===== src/rtl/mem_access_stage_pkg.sv =====
// Shared widths and state encoding for the data-memory access stage.
package mem_access_stage_pkg;

  localparam int unsigned DEF_WORD_LEN        = 16;
  localparam int unsigned DEF_INSTRUCTION_LEN = 16;
  localparam int unsigned DEF_ADDR_LEN        = 16;
  localparam int unsigned DEF_TIMEOUT         = 15;
  localparam int unsigned CNT_W               = 8;

  typedef enum logic [1:0] {
    IDLE = 2'd0,
    REQ  = 2'd1,
    DONE = 2'd2
  } mem_state_t;

endpackage


===== src/rtl/mem_access_stage_wait_timer.sv =====
// Wait-cycle counter for an outstanding memory request; tc_c flags the last allowed cycle.
module mem_wait_timer
  import mem_access_stage_pkg::*;
#(
  parameter int unsigned TIMEOUT = DEF_TIMEOUT
) (
  input  logic clk,
  input  logic rst,
  input  logic clr,
  input  logic en,
  output logic tc_c
);

  logic [CNT_W-1:0] count;

  always_ff @(posedge clk) begin
    if (rst || clr) begin
      count <= '0;
    end else if (en) begin
      count <= count + CNT_W'(1);
    end
  end

  assign tc_c = (count == CNT_W'(TIMEOUT - 1));

endmodule


===== src/rtl/mem_access_stage.sv =====
// Memory-access stage: turns EX/MEM load/store control into a req/ack data-memory
// transaction and stalls the pipeline until it completes or times out.
module mem_access_stage
  import mem_access_stage_pkg::*;
#(
  parameter int unsigned WORD_LEN = DEF_WORD_LEN,
  parameter int unsigned ADDR_LEN = DEF_ADDR_LEN,
  parameter int unsigned TIMEOUT  = DEF_TIMEOUT
) (
  input  logic                clk,
  input  logic                rst,
  input  logic                PR3_mem_read_en,
  input  logic                PR3_mem_write_en,
  input  logic [ADDR_LEN-1:0] PR3_alu_out,
  input  logic [WORD_LEN-1:0] PR3_RF_out2,
  output logic                dmem_req,
  output logic                dmem_we,
  output logic [ADDR_LEN-1:0] dmem_addr,
  output logic [WORD_LEN-1:0] dmem_wdata,
  input  logic [WORD_LEN-1:0] dmem_rdata,
  input  logic                dmem_ack,
  output logic [WORD_LEN-1:0] MEM_out,
  output logic                stall,
  output logic                bus_error
);

  mem_state_t state;
  logic       access_c;
  logic       timer_clr_c;
  logic       timer_en_c;
  logic       timer_tc_c;

  assign access_c    = PR3_mem_read_en | PR3_mem_write_en;
  assign timer_clr_c = (state == IDLE) && access_c;
  assign timer_en_c  = (state == REQ) && !dmem_ack && !timer_tc_c;

  // DONE deliberately drops stall so the pipeline advances exactly one step.
  assign stall = (state == REQ) || ((state == IDLE) && access_c);

  mem_wait_timer #(
    .TIMEOUT (TIMEOUT)
  ) u_timer (
    .clk  (clk),
    .rst  (rst),
    .clr  (timer_clr_c),
    .en   (timer_en_c),
    .tc_c (timer_tc_c)
  );

  always_ff @(posedge clk) begin
    if (rst) begin
      state      <= IDLE;
      dmem_req   <= 1'b0;
      dmem_we    <= 1'b0;
      dmem_addr  <= '0;
      dmem_wdata <= '0;
      MEM_out    <= '0;
      bus_error  <= 1'b0;
    end else begin
      case (state)
        IDLE: begin
          if (access_c) begin
            dmem_addr  <= PR3_alu_out;
            dmem_wdata <= PR3_RF_out2;
            dmem_we    <= PR3_mem_write_en;
            dmem_req   <= 1'b1;
            state      <= REQ;
          end
        end
        REQ: begin
          // Ack takes priority over a timeout landing in the same cycle.
          if (dmem_ack) begin
            if (!dmem_we) MEM_out <= dmem_rdata;
            dmem_req <= 1'b0;
            state    <= DONE;
          end else if (timer_tc_c) begin
            bus_error <= 1'b1;
            if (!dmem_we) MEM_out <= '0;
            dmem_req  <= 1'b0;
            state     <= DONE;
          end
        end
        DONE:    state <= IDLE;
        default: state <= IDLE;
      endcase
    end
  end

endmodule

===== config.mk =====
export PLATFORM = ihp-sg13g2
export DESIGN_NAME = mem_access_stage
export DESIGN_NICKNAME = d
export VERILOG_FILES = /design/src/rtl/mem_access_stage_pkg.sv /design/src/rtl/mem_access_stage_wait_timer.sv /design/src/rtl/mem_access_stage.sv
export SDC_FILE = /design/constraint.sdc
export NUM_CORES = 1
export LEC_CHECK = 0
export BUFFER_PORTS_ARGS = -buffer_cell sg13g2_buf_2
export CAP_MARGIN = 10
export CORE_ASPECT_RATIO = 0.7
export CORE_MARGIN = 20
export CORE_UTILIZATION = 25
export CTS_BUF_LIST = sg13g2_buf_8
export DETAILED_ROUTE_END_ITERATION = 7
export GPL_ROUTABILITY_DRIVEN = 1
export PLACE_DENSITY = 0.51
export SYNTH_ARGS = -nofsm -noshare
export SYNTH_HDL_FRONTEND = slang
export SYNTH_HIERARCHICAL = 1
export SYNTH_SLANG_ARGS = --single-unit

===== constraint.sdc =====
create_clock -name clk -period 1.7 [get_ports clk]
set_clock_uncertainty 0.2 [all_clocks]
set_input_delay 0.255 -clock clk [delete_from_list [all_inputs] [get_ports clk]]
set_output_delay 0.255 -clock clk [all_outputs]
set_load 0.01 [all_outputs]

==> results of run 1 <==
==> per-stage QoR <==
stage | hold WS [ns] | utilization, % | instances
after floorplan | 0.0869 | - | 347
after global placement | 0.0899 | 33.2 | 464
after detailed placement | 0.0874 | 33.2 | 464
after CTS | 0.000330 | 36.8 | 503
after global routing | 0.00116 | 37.1 | 506
final | 0.0115 | 37.1 | 506
==> cells in the final DEF (no fill, tap or decap), types with 4 or more instances in the layout <==
| cell type | n |
|---|---|
| dlygate4sd3_1 | 22 |
| nor2b_1 | 18 |
| tiehi | 61 |
| o21ai_1 | 38 |
| a21oi_1 | 41 |
| buf_8 | 19 |
| mux2_1 | 16 |
| buf_2 | 108 |
| nor2_1 | 7 |
| dfrbpq_1 | 61 |
| nand3_1 | 35 |
| or3_1 | 4 |
| nand2_1 | 4 |
| inv_1 | 8 |
| and3_1 | 16 |
| buf_1 | 32 |
==> path summary, 6_finish.rpt <==
path,end,cells after the start
worst max-delay path,MEM_out[4],6
worst min-delay path,dmem_wdata[5],3
worst max register to register,MEM_out[4],6
worst min register to register,bus_error,2
==> critical path, cell delays in order, from the launching register on <==
cell and delay (ns):
dfrbpq_1 0.20, or4_1 0.21, nor3_1 0.15, nor2_2 0.10, nor3_2 0.19, buf_2 0.21, mux2_1 0.18
==> routing by layer <==
metal   routed length, um  share of wire (%)
Metal3               5800                 46
Metal2               6570                 53
Metal5                  0                  0
Metal4                125                1.0
==> power groups by stage <==
stage               sequential (mW)  clock, mW  combinational (mW)
global route                   2.07       1.24               0.397
detailed placement             2.09          0               0.329
floorplan                      2.09          0               0.162
finish                         2.07       1.15               0.356
global placement               2.08          0               0.327
CTS                            2.07       1.18               0.357
==> cell usage after synthesis <==
cell and count:
o21ai_1 38, buf_2 1, dfrbpq_1 61, xor2_1 3
a21oi_1 41, buf_8 2, nand4_1 3, nand2b_2 1
nand3_1 35, or2_1 3, inv_1 5, nor2b_1 18
or3_1 4, nor2_1 7, and3_1 16, or4_1 1
xnor2_1 1, nand2_1 4, nor2_2 1, nor3_2 1
buf_1 22, nor3_1 2, tiehi 2, mux2_1 16
==> registers in the layout, indices dropped and copies added (netlist names) <==
register       flops
dmem_we            1
MEM_out           16
u_timer/count      8
dmem_wdata        16
dmem_addr         16
state              2
bus_error          1
dmem_req           1
==> area by class of cell <==
type / instances / area [um^2]
fillers: 1318 / 12700
clock inverters: 3 / 16.3
tie cells: 61 / 443
clock buffers: 17 / 401
repair buffers: 164 / 1620
inverters: 5 / 27.2
multi-input cells: 195 / 2010
flip-flops and latches: 61 / 2990
==> kinds of logic (layout without fill, tap and decap cells) <==
kind of cell,count (synthesis),after routing,share of synthesized area (%)
AO/OA/AOI/OAI,79,79,13.6
AND/OR/NAND/NOR,96,96,18.0
multiplexers,16,16,5.52
XOR/XNOR,4,4,1.10
other,2,61,0.276
flip-flops,61,61,56.8
buffers and inverters,30,189,4.62
==> summary.txt, run 1 <==
Run status
  – Status: complete, but fails checks
  – Violated checks: fanout limit

Synthesis
  – Synth cell types: 24
  – Largest area contributor in the synthesized netlist: dfrbpq_1
  – Leading post-synthesis cells by cell area: dfrbpq_1 57%, a21oi_1 7.1%, o21ai_1 6.6%
  – Cell Area, Synth: around 5300 um^2
  – Ys Warns: 4
  – Yosys top cell area share: 56.8%
  – Post-synthesis cell count: approximately 290
  – Seq cells post-synth: 61
  – Register area share after synthesis: 56.8%
  – Mean Syn Cell Area: 18.3 um^2

Final layout
  – Nets: about 560
  – Share of post-route cells with drive strength above 1: 25.7%
  – Area grow syn2layout: 42.7%
  – Final instance area: 7510 um^2
  – Antenna cells: 0

Min path
  – HP Class: in -> reg
  – Min-Delay Startpoint: PR3_RF_out2[5]

STA
  – Pins over their fanout limit: 1
  – Final count of negative-setup-slack endpoints: 0
  – Min Tclk post-route: 1.55 ns
  – Final Hold Viols: 0
  – Worst-margin pin slew: 0.200 ns
  – Final WS setup: 0.146 ns
  – Period utilization: just over 90%
  – Setup TNS: 0 ns
  – Slew Limit Fails: 0
  – Fmax: 0.644 GHz
  – RSZ-0062 raised after global routing: no
  – Worst slew margin: 92.0%

Global routing
  – Initial antenna violation count: 0
  – Gr busiest metal: Metal2
  – Tot GR Track Use: between 5 and 6%
  – Metal4 Usage GRT: 0.0907%
  – Metal2 Resource Use GR: roughly an eighth
  – Metal3 Use GR: 8.56%
  – GRT overflow: 0
  – Vias in the first global route: between 2k and 3k
  – Largest net degree at the start of global routing: 17
  – First-pass GRT wire length: 19300 um

Routing
  – Wire length per cell: 24.7 um
  – DRT Pass-1 Iters: 4
  – Vias after detailed routing: 2637
  – Vias per cell: 5.21
  – DRT antenna net count: 0
  – DRC Markers: 0
  – Total wire length: 12500 um
  – Starting DRT DRC Count: between 100 and 150

Clock tree
  – Resize count post-CTS: 0
  – CTS Root Cell: buf_8
  – Sink Count: 61
  – CTS tree: built
  – Total number of H-tree levels: 4
  – CTS max path bufs: 2
  – CTS Hold Buffers Added: 19
  – Clk Latency, worst-skew pair: 0.23 ns
  – Total CTS buffers: 17
  – Clk pin slew, worst setup/hold paths: about 0.030 ns
  – Post-CTS Setup Inserts: 0

Worst setup path
  – CP startpoint: u_timer/count[5]
  – Critical path peak fanout: 8
  – Critical Path AT: 1.46 ns
  – Critical Path RT: 1.61 ns
  – Setup crit start kind: register
  – Reg2Reg Setup Slack: 0.15 ns
  – Critical Path End Type: register
  – Worst r2r src: u_timer/count[5]
  – Setup CP Type: reg -> reg

Floorplanning
  – Die Area: 34400 um^2
  – Row count: 31
  – Die Y: 161 um
  – IO Count: 105
  – # Taps: 0
  – Core box area: approximately 20000 um^2
  – Die X: about 210 um
  – Initial Util: 26.0%

Flow run
  – Maxcap violations: 0

Power and ir drop
  – Lkg Pwr: 834 nW
  – Power Dens Cells: 475 nW/um^2
  – Net switching power: roughly 0.63 mW
  – Peak supply drop: 4180 uV
  – Combinational Power Share: between 10% and 20%
  – Flop pwr share: 57.9%
  – Total Power: 3.57 mW
  – Clock Power Share: 32.1%
  – Internal power: between 2 and 3 mW
  – Switching Fraction: between 10% and 20%

Placed design
  – # port buffers: between 100 and 150
  – Place WS: 0.131 ns
  – Hpwl dp: a little under 10000 um
  – Cell Area, Placed: 6730 um^2
  – Routability-driven placement congestion ratio: between 0.5 and 0.6
Power figures use the tool's default switching activity.
==> run 2, diff against run 1 <==
ABC_AREA = 1   (was unset)
==> run 2 against run 1 <==
The run still ends with fanout limit unresolved. Utilization decreased by 2.0 points. Area after synthesis down 1.4%. Combinational power up 12%. Clock power about the same. Critical path depth is 4 higher. Die area down 1.1%. Setup slack better by 0.026 ns. Largest power group unchanged.
==> summary.txt, run 2 <==
Worst setup path
  – Setup crit start kind: register (unchanged)
  – Critical path peak fanout: 6 (was 8)
  – Critical Path AT: 1.44 ns (was 1.46 ns)
  – Critical Path RT: 1.61 ns (about the same)
  – Critical Path End Type: register (unchanged)
  – Setup CP Type: reg -> reg (unchanged)

STA
  – Final count of negative-setup-slack endpoints: 0 (unchanged)
  – Setup TNS: 0 ns (unchanged)
  – Fmax: 0.655 GHz (was 0.644 GHz)
  – Period utilization: 89.8% (was 91.4%)
  – Worst-margin pin slew: 0.280 ns (was 0.200 ns)
  – Min Tclk post-route: 1.53 ns (was 1.55 ns)
  – Slew Limit Fails: 0 (unchanged)
  – Final Hold Viols: 0 (unchanged)
  – Worst slew margin: 88.8% (was 92.0%)
  – Pins over their fanout limit: 1 (unchanged)
  – RSZ-0062 raised after global routing: no (unchanged)

Final layout
  – Filler Cells Inserted: 1364 (was 1318)
  – Most common cell after layout, fill and taps aside: buf_2 (unchanged)
  – Share of post-route cells with drive strength above 1: 29.8% (was 25.7%)
  – Biggest regs: MEM_out x16, dmem_addr x16, dmem_wdata x16 (unchanged)
  – Commonest cells after routing, fill and taps aside: 107 x buf_2, 78 x nor2_1, 61 x dfrbpq_1, 61 x tiehi, 48 x nand2_1 (was 108 x buf_2, 61 x dfrbpq_1, 61 x tiehi)
  – Final instance area: 7070 um^2 (was 7510 um^2)
  – Area grow syn2layout: 36.3% (was 42.7%)
  – Antenna cells: 0 (unchanged)
  – Area of the multi-input gates: 1890 um^2 (was 2010 um^2)
  – Nets: 575 (was 558)
  – Storage cell area: 2990 um^2 (unchanged)

Clock tree
  – CTS Root Cell: buf_8 (unchanged)
  – Clk Latency, worst-skew pair: 0.22 ns (was 0.23 ns)
  – CTS tree: built (unchanged)
  – Post-CTS Setup Inserts: 0 (unchanged)
  – Sink Count: 61 (unchanged)
  – Clk pin slew, worst setup/hold paths: 0.03 ns (about the same)
  – Total CTS buffers: 17 (unchanged)
  – CTS max path bufs: 2 (unchanged)
  – Total number of H-tree levels: 4 (unchanged)

Synthesis
  – Ys Warns: 4 (unchanged)
  – Leading post-synthesis cells by cell area: dfrbpq_1 58%, nor2_1 11%, nand2_1 6.7% (was dfrbpq_1 57%, a21oi_1 7.1%, o21ai_1 6.6%)
  – Main flop type after synthesis: dfrbpq_1 (unchanged)
  – Register area share after synthesis: 57.6% (was 56.8%)
  – Yosys top cell area share: 57.6% (was 56.8%)
  – Post-synthesis cell count: 327 (was 288)
  – Seq cells post-synth: 61 (unchanged)
  – Synth cell types: 24 (unchanged)
  – Commonest cells in the netlist: 78 x nor2_1, 61 x dfrbpq_1, 48 x nand2_1, 36 x nor3_1, 23 x nor2_2 (was 61 x dfrbpq_1, 41 x a21oi_1, 38 x o21ai_1, 35 x nand3_1, 22 x buf_1)
  – Most common cell in the netlist: nor2_1 (was dfrbpq_1)
  – Largest area contributor in the synthesized netlist: dfrbpq_1 (unchanged)
  – Mean Syn Cell Area: 15.9 um^2 (was 18.3 um^2)
  – Cell Area, Synth: 5190 um^2 (was 5260 um^2)

Power and ir drop
  – Power Dens Cells: 519 nW/um^2 (was 475 nW/um^2)
  – Lkg Pwr: 843 nW (was 834 nW)
  – Peak supply drop: 2760 uV (was 4180 uV)

Global routing
  – Initial antenna violation count: 0 (unchanged)
  – Metal3 Use GR: 8.48% (was 8.56%)
  – Vias in the first global route: 2765 (was 2967)
  – Largest net degree at the start of global routing: 17 (unchanged)
  – Metal2 Resource Use GR: 11.3% (was 11.9%)
  – First-pass GRT wire length: 18100 um (was 19300 um)
  – Tot GR Track Use: 4.86% (was 5.04%)
  – Gr busiest metal: Metal2 (unchanged)
  – Metal4 Usage GRT: 0% (was 0.0907%)
  – GRT overflow: 0 (unchanged)

Run status
  – Violated checks: fanout limit (unchanged)
  – Status: complete, but fails checks (unchanged)

Min path
  – HP Class: in -> reg (unchanged)

Floorplanning
  – Row count: 31 (unchanged)
  – Die Y: 160 um (was 161 um)
  – Core box area: 20100 um^2 (was 20200 um^2)
  – Die Area: 34000 um^2 (was 34400 um^2)
  – Initial Util: 25.8% (was 26.0%)
  – # Taps: 0 (unchanged)
  – IO Count: 105 (unchanged)
  – Die X: 212 um (was 213 um)

Routing
  – Total wire length: 11900 um (was 12500 um)
  – Vias after detailed routing: 2486 (was 2637)
  – DRC Markers: 0 (unchanged)
  – Vias per cell: 4.75 (was 5.21)
  – Wire length per cell: 22.7 um (was 24.7 um)
  – DRT Pass-1 Iters: 4 (unchanged)
  – DRT antenna net count: 0 (unchanged)
  – Starting DRT DRC Count: 123 (was 101)

Placed design
  – Routability-driven placement congestion ratio: 0.528 (was 0.529)
  – Cell Area, Placed: 6600 um^2 (was 6730 um^2)
  – # port buffers: 104 (unchanged)
  – Hpwl dp: 9460 um (was 9890 um)

Flow run
  – Maxcap violations: 0 (unchanged)
run 2: changes by cell type after synthesis, sizes merged, moves of 17 or more:
cell | previous run | this run
o21ai | 38 | 0
nand3 | 35 | 18
nand2 | 4 | 51
a21oi | 41 | 8
nor3 | 3 | 36
nor2 | 8 | 101
run 2: what timing repair did:
item	CTS	global route
hold buffers	0	3
resized for setup	0	0
hold endpoints to repair	0	3
endpoints found under the setup margin	0	0
run 2: per-stage QoR:
stage,util [%],total power [mW],hold WS (ns),cells,setup WS [ns]
after floorplan,-,2.35,0.0803,386,0.371
after global placement,32.8,2.54,0.0939,500,0.194
after detailed placement,32.8,2.54,0.0952,500,0.167
after CTS,34.9,3.72,0.00166,520,0.156
after global routing,35.1,3.84,0.00527,523,0.0236
final,35.1,3.67,0.0150,523,0.173
run 2: final timing paths:
kind	depth (start not counted)	slack [ns]	endpoint	startpoint
setup / recovery	10	0.17	MEM_out[0]	u_timer/count[6]
hold reg to reg	2	0.10	bus_error	bus_error
hold / removal	3	0.01	dmem_addr[0]	PR3_alu_out[0]
setup reg to reg	10	0.17	MEM_out[0]	u_timer/count[6]
run 2: area by class of cell:
| class | instances | share of cell area, % |
|---|---|---|
| repair buffers | 134 | 17.1 |
| flip-flops and latches | 61 | 42.3 |
| clock buffers | 17 | 5.67 |
| tie cells | 61 | 6.26 |
| clock inverters | 3 | 0.231 |
| inverters | 21 | 1.72 |
| multi-input cells | 226 | 26.7 |
run 2: worst max-delay path, cell delays in order (launching register included):
cell      delay [ns]
dfrbpq_1        0.20
nor2_1          0.07
nand3_1         0.08
nor4_1          0.24
nor2_2          0.09
nor2_2          0.08
buf_1           0.12
buf_1           0.15
nand3_1         0.09
nand2_1         0.06
nor2_2          0.03
run 2: power breakdown:
group / switching [mW] / total [mW] / internal (mW)
clock: 0.424 / 1.16 / 0.731
sequential: 0.0361 / 2.12 / 2.08
combinational: 0.224 / 0.397 / 0.173
run 2: logic make-up (layout without fill, tap and decap cells):
kind of cell           after synthesis  count (layout)  share of synthesized area [%]
and+or+nand+nor                    218             218                           35.0
DFF                                 61              61                           57.6
buffers and inverters               38             175                           5.67
AOI/OAI and AO/OA                    8               8                           1.40
other                                2              61                          0.280
run 2: layer usage:
metal   vias up  routed length [um]
Metal5        -                   0
Metal4        0                  94
Metal3       15                5540
Metal2     1064                6220
Metal1     1407                   -
==> run 3, diff against run 2 <==
PLACE_DENSITY = unset   (was 0.51)
PLACE_DENSITY_LB_ADDON = 0.2   (was unset)
==> run 3 against run 2 <==
The flow still finishes with violations (fanout limit). First-iteration DRC count shrank 28%. Wire length shrank 0.95%. Worst hold slack lost 0.013 ns. Final cell count grew 0.57%. Power shrank 0.20%. Register-to-register slack gained 0.08 ns. Die area is the same. Fmax grew 5.6%. Sequential cell count is the same. Sequential share of layout area is essentially flat. Count of clock-buffer cells in the layout is the same. Non-clock buffer count grew 3. Critical endpoint is now MEM_out[12]. Largest power group unchanged. Highest routed layer unchanged.
==> summary.txt, run 3 (synthesis gave the netlist of run 2 again) <==
Global routing
  – Largest net degree at the start of global routing: 17 (unchanged)
  – Vias in the first global route: 2798 (was 2765)
  – First-pass GRT wire length: 18600 um (was 18100 um)
  – Tot GR Track Use: 4.90% (was 4.86%)
  – Initial antenna violation count: 0 (unchanged)
  – GRT overflow: 0 (unchanged)

Routing
  – Starting DRT DRC Count: 89 (was 123)
  – DRT Pass-1 Iters: 4 (unchanged)
  – Total wire length: 11700 um (was 11900 um)
  – Metal4 WL post-DR: 21 um (was 94 um)
  – Wire length per cell: 22.3 um (was 22.7 um)
  – Vias after detailed routing: 2475 (was 2486)
  – DRT antenna net count: 0 (unchanged)
  – DRC Markers: 0 (unchanged)
  – Wl on Metal2: 6660 um (was 6220 um)
  – Vias per cell: 4.71 (was 4.75)
  – Metal3 wire len: 5070 um (was 5540 um)

Floorplanning
  – Core box area: 20100 um^2 (unchanged)
  – Row count: 31 (unchanged)
  – Initial Util: 25.8% (unchanged)
  – Die X: 212 um (unchanged)
  – # Taps: 0 (unchanged)
  – Die Y: 160 um (unchanged)
  – Die Area: 34000 um^2 (unchanged)
  – IO Count: 105 (unchanged)

STA
  – Worst slew margin: 91.8% (was 88.8%)
  – Min Tclk post-route: 1.45 ns (was 1.53 ns)
  – Setup TNS: 0 ns (unchanged)
  – Pins over their fanout limit: 1 (unchanged)
  – Final WS setup: 0.254 ns (was 0.173 ns)
  – Final count of negative-setup-slack endpoints: 0 (unchanged)
  – Final Hold Viols: 0 (unchanged)
  – Period utilization: 85.1% (was 89.8%)
  – Slew Limit Fails: 0 (unchanged)
  – RSZ-0062 raised after global routing: no (unchanged)
  – Fmax: 0.692 GHz (was 0.655 GHz)
  – Worst-margin pin slew: 0.206 ns (was 0.280 ns)
  – Hold_ws: 0.00231 ns (was 0.0150 ns)

Placed design
  – Place WS: 0.178 ns (was 0.167 ns)
  – Hpwl dp: 9520 um (was 9460 um)
  – Routability-driven placement congestion ratio: 0.521 (was 0.528)
  – # port buffers: 104 (unchanged)
  – Placed cells: 506 (was 500)

Worst setup path
  – Critical Path End Type: register (unchanged)
  – Setup crit start kind: register (unchanged)
  – Register-to-Register Path Depth: 10 (unchanged)
  – Critical Path RT: 1.60 ns (was 1.61 ns)
  – Critical path peak fanout: 8 (was 6)
  – Setup CP Type: reg -> reg (unchanged)
  – Critical Path AT: 1.35 ns (was 1.44 ns)

Clock tree
  – CTS Root Cell: buf_8 (unchanged)
  – Total CTS buffers: 17 (unchanged)
  – CTS max path bufs: 2 (unchanged)
  – Sink Count: 61 (unchanged)
  – CTS Hold Buffers Added: 0 (unchanged)
  – Post-CTS Setup Inserts: 0 (unchanged)
  – Resize count post-CTS: 0 (unchanged)
  – Total number of H-tree levels: 4 (unchanged)
  – Clk pin slew, worst setup/hold paths: 0.03 ns (about the same)
  – Clk Latency, worst-skew pair: 0.22 ns (about the same)
  – CTS tree: built (unchanged)

Final layout
  – Nets: 578 (was 575)
  – Filler Cells Inserted: 1368 (was 1364)
  – Area grow syn2layout: 36.2% (was 36.3%)
  – Share of post-route cells with drive strength above 1: 29.5% (was 29.8%)
  – Antenna cells: 0 (unchanged)
  – Biggest regs: MEM_out x16, dmem_addr x16, dmem_wdata x16 (unchanged)
  – Most common cell after layout, fill and taps aside: buf_2 (unchanged)
  – Final Non-Filler Cells: 526 (was 523)
  – Commonest cells after routing, fill and taps aside: 105 x buf_2, 78 x nor2_1, 61 x dfrbpq_1, 61 x tiehi, 48 x nand2_1 (was 107 x buf_2, 78 x nor2_1, 61 x dfrbpq_1, 61 x tiehi, 48 x nand2_1)

Run status
  – Status: complete, but fails checks (unchanged)
  – Violated checks: fanout limit (unchanged)

Power and ir drop
  – Lkg Pwr: 840 nW (was 843 nW)
  – Total Power: 3.66 mW (was 3.67 mW)
  – Peak supply drop: 22500 uV (was 2760 uV)
  – Power Dens Cells: 519 nW/um^2 (about the same)

Min path
  – Hold depth: 2 (was 3)
  – HP Class: in -> reg (unchanged)

Flow run
  – Maxcap violations: 0 (unchanged)
## run 3: changes by cell type in the layout (fill, tap and decap cells not counted)
| cell | before | now |
|---|---|---|
| nor4_1 | 1 | 0 |
| nor4_2 | 0 | 1 |
| dlygate4sd3_1 | 3 | 0 |
| buf_1 | 23 | 31 |
| buf_8 | 18 | 17 |
| buf_4 | 0 | 1 |
| buf_2 | 107 | 105 |
## run 3: critical path, cell delays in order, from the launching register on
cell and delay, ns:
dfrbpq_1 0.20, nor2_1 0.08, nand3_1 0.09, nor4_2 0.14
nor2_2 0.07, nor2_2 0.10, nand2_2 0.10, inv_2 0.10
buf_4 0.15, nor2_1 0.04, nor2_1 0.05
## run 3: worst paths after layout
path                    startpoint  slack (ns)       endpoint
setup / recovery  u_timer/count[6]        0.25    MEM_out[12]
hold / removal                 rst       0.002       state[1]
setup reg to reg  u_timer/count[6]        0.25    MEM_out[12]
hold reg to reg      dmem_wdata[4]        0.10  dmem_wdata[4]
## run 3: cell type report
class,count,area [um^2],share of cell area [%]
multi-input cells,226,1900,26.9
clock buffers,17,401,5.68
flip-flops and latches,61,2990,42.3
inverters,21,122,1.72
clock inverters,3,16.3,0.231
repair buffers,137,1190,16.9
tie cells,61,443,6.27
## run 3: per-layer routing
layer,up-vias,global-route usage [%],share of wire (%)
Metal5,-,0,0
Metal4,0,0,0.18
Metal3,4,7.83,43
Metal2,1058,12.3,57
Metal1,1413,-,-
## run 3: power by group
| group | total (mW) | internal (mW) | switching, mW |
|---|---|---|---|
| Sequential | 2.12 | 2.08 | 0.0386 |
| Combinational | 0.393 | 0.171 | 0.222 |
| Clock | 1.15 | 0.730 | 0.419 |
## run 3: per-stage QoR
| step | utilization [%] | cell area (um^2) |
|---|---|---|
| after detailed placement | 32.9 | 6630 |
| after floorplan | - | 5610 |
| after global routing | 35.1 | 7060 |
| after CTS | 35.0 | 7050 |
| final | 35.1 | 7060 |
| after global placement | 32.9 | 6630 |
